`src/rtl/seq_detect_scheduler.sv`:
```
// Round-robin scheduler that time-shares one consecutive-run detector among NUM_CH serial streams.
// Optional per-channel hit tally (hit_count, cnt_sel, cnt_clr) is built when SEQ_SCHED_HIT_COUNT_EN is defined.
module seq_detect_scheduler #(
  parameter int NUM_CH  = 4,
  parameter int RUN_LEN = 3,
  parameter int WINDOW  = 8
) (
  input  logic                      clk,
  input  logic                      reset_n,
  input  logic [NUM_CH-1:0]         req,
  input  logic [NUM_CH-1:0]         x_in,
`ifdef SEQ_SCHED_HIT_COUNT_EN
  input  logic [$clog2(NUM_CH)-1:0] cnt_sel,
  input  logic                      cnt_clr,
  output logic [7:0]                hit_count,
`endif
  output logic [NUM_CH-1:0]         grant,
  output logic                      busy,
  output logic                      done,
  output logic [$clog2(NUM_CH)-1:0] done_ch,
  output logic                      hit,
  output logic                      aborted
);

  localparam int CH_W  = $clog2(NUM_CH);
  localparam int CNT_W = $clog2(RUN_LEN + 1);

  typedef enum logic [1:0] {
    IDLE   = 2'd0,
    ARB    = 2'd1,
    RUN    = 2'd2,
    REPORT = 2'd3
  } state_t;

  state_t            state;
  state_t            state_nxt;

  logic [CH_W-1:0]   ch;
  logic [CH_W-1:0]   rr_ptr;
  logic [CH_W-1:0]   pick;
  logic [CH_W-1:0]   idx;
  logic              pick_vld;

  logic [CNT_W-1:0]  cnt;
  logic              last;
  logic [7:0]        sample_cnt;
  logic              hit_r;

  logic              x_cur;
  logic [CNT_W-1:0]  cnt_upd;
  logic              hit_upd;
  logic [7:0]        sample_upd;
  logic              abort_now;
  logic              run_end;

  // Round-robin pick: lowest offset from rr_ptr wins, so scan offsets high to low.
  always_comb begin
    pick     = '0;
    pick_vld = 1'b0;
    idx      = '0;
    for (int i = NUM_CH - 1; i >= 0; i--) begin
      idx = CH_W'((int'(rr_ptr) + i) % NUM_CH);
      if (req[idx]) begin
        pick     = idx;
        pick_vld = 1'b1;
      end
    end
  end

  // Detector update for the current RUN sample; cnt==0 marks the first sample of a window.
  always_comb begin
    x_cur      = x_in[ch];
    abort_now  = ~req[ch];
    sample_upd = sample_cnt + 8'd1;
    if (cnt == '0) begin
      cnt_upd = CNT_W'(1);
    end else if (x_cur == last) begin
      cnt_upd = (cnt == CNT_W'(RUN_LEN)) ? cnt : cnt + CNT_W'(1);
    end else begin
      cnt_upd = CNT_W'(1);
    end
    hit_upd = hit_r | (cnt_upd == CNT_W'(RUN_LEN));
    run_end = abort_now | hit_upd | (sample_upd == 8'(WINDOW));
  end

  always_ff @(posedge clk or negedge reset_n) begin
    if (!reset_n) begin
      state <= IDLE;
    end else begin
      state <= state_nxt;
    end
  end

  always_comb begin
    state_nxt = state;
    case (state)
      IDLE:    if (|req) state_nxt = ARB;
      ARB:     state_nxt = pick_vld ? RUN : IDLE;
      RUN:     if (run_end) state_nxt = REPORT;
      REPORT:  state_nxt = IDLE;
      default: state_nxt = IDLE;
    endcase
  end

  assign busy = (state != IDLE);

  // Window datapath: grant, detector state and the registered report fields.
  always_ff @(posedge clk or negedge reset_n) begin
    if (!reset_n) begin
      ch         <= '0;
      rr_ptr     <= '0;
      cnt        <= '0;
      last       <= 1'b0;
      sample_cnt <= '0;
      hit_r      <= 1'b0;
      grant      <= '0;
      done       <= 1'b0;
      done_ch    <= '0;
      hit        <= 1'b0;
      aborted    <= 1'b0;
    end else begin
      done <= 1'b0;
      case (state)
        ARB: begin
          if (pick_vld) begin
            ch         <= pick;
            grant      <= NUM_CH'(1) << pick;
            cnt        <= '0;
            sample_cnt <= '0;
            hit_r      <= 1'b0;
          end
        end
        RUN: begin
          if (abort_now) begin
            // Withdrawal is checked before sampling, so this cycle's bit never counts.
            grant   <= '0;
            done    <= 1'b1;
            done_ch <= ch;
            hit     <= hit_r;
            aborted <= 1'b1;
          end else begin
            cnt        <= cnt_upd;
            last       <= x_cur;
            sample_cnt <= sample_upd;
            hit_r      <= hit_upd;
            if (run_end) begin
              grant   <= '0;
              done    <= 1'b1;
              done_ch <= ch;
              hit     <= hit_upd;
              aborted <= 1'b0;
            end
          end
        end
        REPORT: begin
          rr_ptr <= (ch == CH_W'(NUM_CH - 1)) ? '0 : ch + CH_W'(1);
        end
        default: ;
      endcase
    end
  end

`ifdef SEQ_SCHED_HIT_COUNT_EN
  logic [7:0] hit_tally [NUM_CH];

  // Counts hit reports per channel, saturating at 255; a clear overrides a same-cycle increment.
  always_ff @(posedge clk or negedge reset_n) begin
    if (!reset_n) begin
      for (int i = 0; i < NUM_CH; i++) hit_tally[i] <= '0;
    end else if (cnt_clr) begin
      for (int i = 0; i < NUM_CH; i++) hit_tally[i] <= '0;
    end else if (done && hit && (hit_tally[done_ch] != 8'hFF)) begin
      hit_tally[done_ch] <= hit_tally[done_ch] + 8'd1;
    end
  end

  assign hit_count = hit_tally[cnt_sel];
`endif

endmodule
```
`config.mk`:
```
export PLATFORM = asap7
export DESIGN_NAME = seq_detect_scheduler
export DESIGN_NICKNAME = d
export VERILOG_FILES = /design/src/rtl/seq_detect_scheduler.sv
export SDC_FILE = /design/constraint.sdc
export NUM_CORES = 1
export LEC_CHECK = 0
export BUFFER_PORTS_ARGS = -buffer_cell BUFx2_ASAP7_75t_R
export CELL_PAD_IN_SITES_DETAIL_PLACEMENT = 1
export CELL_PAD_IN_SITES_GLOBAL_PLACEMENT = 2
export CORE_MARGIN = 1.5
export CORE_UTILIZATION = 39
export CORNER = TC
export DETAILED_ROUTE_END_ITERATION = 10
export PLACE_DENSITY = 0.77
export SLEW_MARGIN = 10
export SYNTH_ARGS = -nofsm -noshare
export SYNTH_HDL_FRONTEND = slang
export SYNTH_SLANG_ARGS = --single-unit
```
`constraint.sdc`:
```
# times in ps, capacitances in fF
create_clock -name clk -period 297 [get_ports clk]
set_input_delay 0 -clock clk [delete_from_list [all_inputs] [get_ports clk]]
set_output_delay 0 -clock clk [all_outputs]
set_load 1 [all_outputs]
```
==> impl_metrics.toml <==
[logic_synthesis]
ys_async_sr_fraction_pct = 100
synth_compound_area_share_pct = 26.2
synth.avg_cell_area_um2 = 0.142
synth-seq-cells = 27
synth_cell_type_count = 32
synth_comb_area_leader = "compound AO/OA/AOI/OAI gates"
synthAdderAreaFrac_pct = 0
synth_ff_type = "DFFASRHQNx1"
yosysWarnings = 1
synth_simple_gate_area_share_pct = 18.1
postSynthCellCount = 161
netlist_area_um2 = 22.8
seq_area_frac_synth_pct = 44.8
synth-xor-area-share_pct = 3.51

[timing]
final.setup_skew_ps = 6.35
worstMarginPinSlew_ps = 118
relSlewSlack_pct = 63.2
timing.fmax_mhz = 3370
final_hold_viol_count = 0
finalMaxSlewViolations = 0
post-route-period-util_pct = 99.8
setup-violations-final = 0
post-route-min-period_ps = 296
rsz0062_at_grt = "yes"

[critical_path]
r2r-end = "sample_cnt[4]"
critPathArrivalTime_ps = 334
rr_worst_depth = 7
slowest_stage = "DFFASRHQNx1"
path_cells = "BUFx3 > NAND2x1 > OA211x2 > AO211x2 > OR3x1 > XOR2x2 > AND2x2"
critPathBufInv = 1
cp.depth = 7
critical_path_class = "reg -> reg"
cp_top_family = "flip-flops"
crit_start = "ch[0]"
regToRegStartpoint = "ch[0]"
path_max_fanout = 6
r2r_slack_ps = 0.7
start_kind = "register"
crit_path_end = "sample_cnt[4]"
cp.required_ps = 335
worst_setup_path_end_kind = "register"
max_stage_delay_ps = 81

[grt]
grt_pass1_vias = 1626
globalRouteOverflowTotal = 0
grt_first_pass_wirelength_um = 772
grtUsageTotal_pct = 5.26
grt_max_degree = 28

[finish]
num-nets-final = 235
instances_no_fill = 278
diodes = 0
drive_gt1_share_pct = 34.8
area_growth_pct = 25.1
fin_util_pct = 51.5
fillers = 402

[cts]
cts_sinks = 27
clock_path_buffers = 2
cts_max_level = 1
clk_pin_slew_ps = 47
root_buffer = "BUFx2"
cts-buffers-inserted = 3
insertion_delay_ps = 53
cts_tree = "done"
cts.repair.resized = 0

[detailed_routing]
routed_wl_um = 487
firstDrtPassIters = 2
m2Wirelength_um = 188
post-route-drc-count = 0
dr.first_iter.drc_count = 23
viasPerCell = 6.08
route.m4.wl_um = 33
m3_length_um = 252
drtAntennaViolNets = 0
via_count = 1689
wire_per_inst_um = 1.75

[power]
switching_share_pct = 40.4
finalPower_uw = 556
p_per_area_nw_per_um2 = 19500
power.leakage_uw = 0.0198
clkPwrFrac_pct = 10.4
power.switching_uw = 225
seqPwrFrac_pct = 32.0
vdd_ir_drop_max_v = 0.00382
pwr-share-comb_pct = 57.6
p_int_uw = 331

[die]
placementRows = 27
die_h_um = 10.7
initial_utilization_pct = 41.2
dieWidth_um = 10.7
die-area_um2 = 113
core_area_um2 = 55.5
pin_count = 20

[status]
outcome = "finished, final reports clean"

[placement]
place.port_buffers = 19
dp_cells = 264
gp_congestion = 0.533
dp_hpwl_um = 380

[worst_hold_path]
hold_path.class = "in -> reg"
min_path_cells = 5

[job]
max-cap-violations = 0
## cell type report
type / instances / area [um^2] / share of cell area, %
multi-input combinational: 102 / 10.9 / 38.2
timing repair buffer: 39 / 3.13 / 11.0
clock buffer: 4 / 0.423 / 1.48
tap: 54 / 1.57 / 5.51
tie: 27 / 1.18 / 4.13
inverter: 25 / 1.11 / 3.88
sequential: 27 / 10.2 / 35.8
## kinds of logic after synthesis
family / count (synthesis)
other: 1
flip-flops: 27
buffers and inverters: 31
XOR/XNOR: 5
AO/OA/AOI/OAI: 51
AND/OR/NAND/NOR: 46
## power by group through the flow
stage               registers [uW]  clock network (uW)  logic [uW]
floorplan                      173                   0         249
global placement               180                   0         307
detailed placement             181                   0         309
CTS                            178                58.7         315
global route                   180                61.2         336
finish                         178                57.9         320
## worst min-delay path by stage
stage / slack [ps] / endpoint / startpoint
detailed placement: 24 / cnt[0] / reset_n
CTS: 0.2 / grant[2] / req[1]
global route: 2 / ch[1] / req[3]
finish: 1 / grant[2] / req[3]
floorplan: -21 / aborted / reset_n
global placement: 24 / cnt[0] / reset_n
## synthesized netlist by cell type, types with 2 or more instances
cell | n | share of area, %
BUFx3 | 2 | 0.77
NOR2x1 | 9 | 3.4
NAND2x1 | 8 | 3.1
OR3x1 | 6 | 2.3
BUFx2 | 3 | 0.96
OA211x2 | 5 | 2.6
DFFASRHQNx1 | 27 | 45
AND2x2 | 7 | 2.7
OR2x2 | 6 | 2.3
AOI22x1 | 5 | 3.2
AOI21x1 | 3 | 1.5
OA21x2 | 8 | 3.6
XOR2x2 | 4 | 2.8
INVx1 | 24 | 4.6
AO21x1 | 11 | 4.2
AO32x1 | 5 | 2.6
AND3x1 | 6 | 2.3
AO221x1 | 2 | 1.3
OAI21x1 | 7 | 3.6
## routing by layer
layer | share of wire [%] | global-route usage [%]
M6 | 0 | 0
M2 | 39 | 11.3
M4 | 6.8 | 1.33
M3 | 52 | 11.3
M7 | 0 | 0
M5 | 2.7 | 1.37
## metrics by stage
stage	setup TNS, ps	worst slack, ps	hold WS, ps	area [um^2]
after CTS	0	1.74	0.171	28.3
after floorplan	0	16.7	-21.2	24.0
final	0	0.689	1.14	28.6
after global placement	0	11.6	23.6	27.3
after detailed placement	0	6.82	24.0	27.3
after global routing	-3.82	-3.82	1.86	28.6
## sequential cells by signal (all words and copies together), names as in the netlist
name        flops
aborted         1
ch              2
cnt             2
done            1
done_ch         2
grant           4
hit             1
hit_r           1
last            1
rr_ptr          2
sample_cnt      8
state           2
## timing repair
| action | in CTS | in global routing |
|---|---|---|
| hold buffers | 7 | 1 |
| endpoints found under the setup margin | 0 | 7 |
| endpoints found under the hold margin | 31 | 2 |
| setup buffers | 0 | 2 |
## cell usage in the layout, fill, tap and decap left out
cell and instances:
OR3x1 6, AO221x2 1, AOI21x1 3, OAI22x1 1, OA21x2 8, AO21x1 11
AND2x2 7, INVx1 24, AO221x1 2, NOR2x1 9, AO211x2 1, BUFx2 30
AND4x1 1, BUFx10 1, XOR2x2 4, OA211x2 5, BUFx3 10, AND3x1 6
OR2x2 6, BUFx6f 2, DFFASRHQNx1 27, INVx2 1, OAI21x1 7, AO22x1 1
OR4x1 1, AND2x4 1, XNOR2x2 1, AOI22x1 5, AND5x1 1, TIEHIx1 27
AOI211x1 1, AO32x1 5, NAND2x1 8
## tightest hold or removal path: stages
cell and delay [ps]:
BUFx2 15, INVx1 14, AOI22x1 17, NOR2x1 11, AO32x1 19
(Power assumes the default switching activity.)
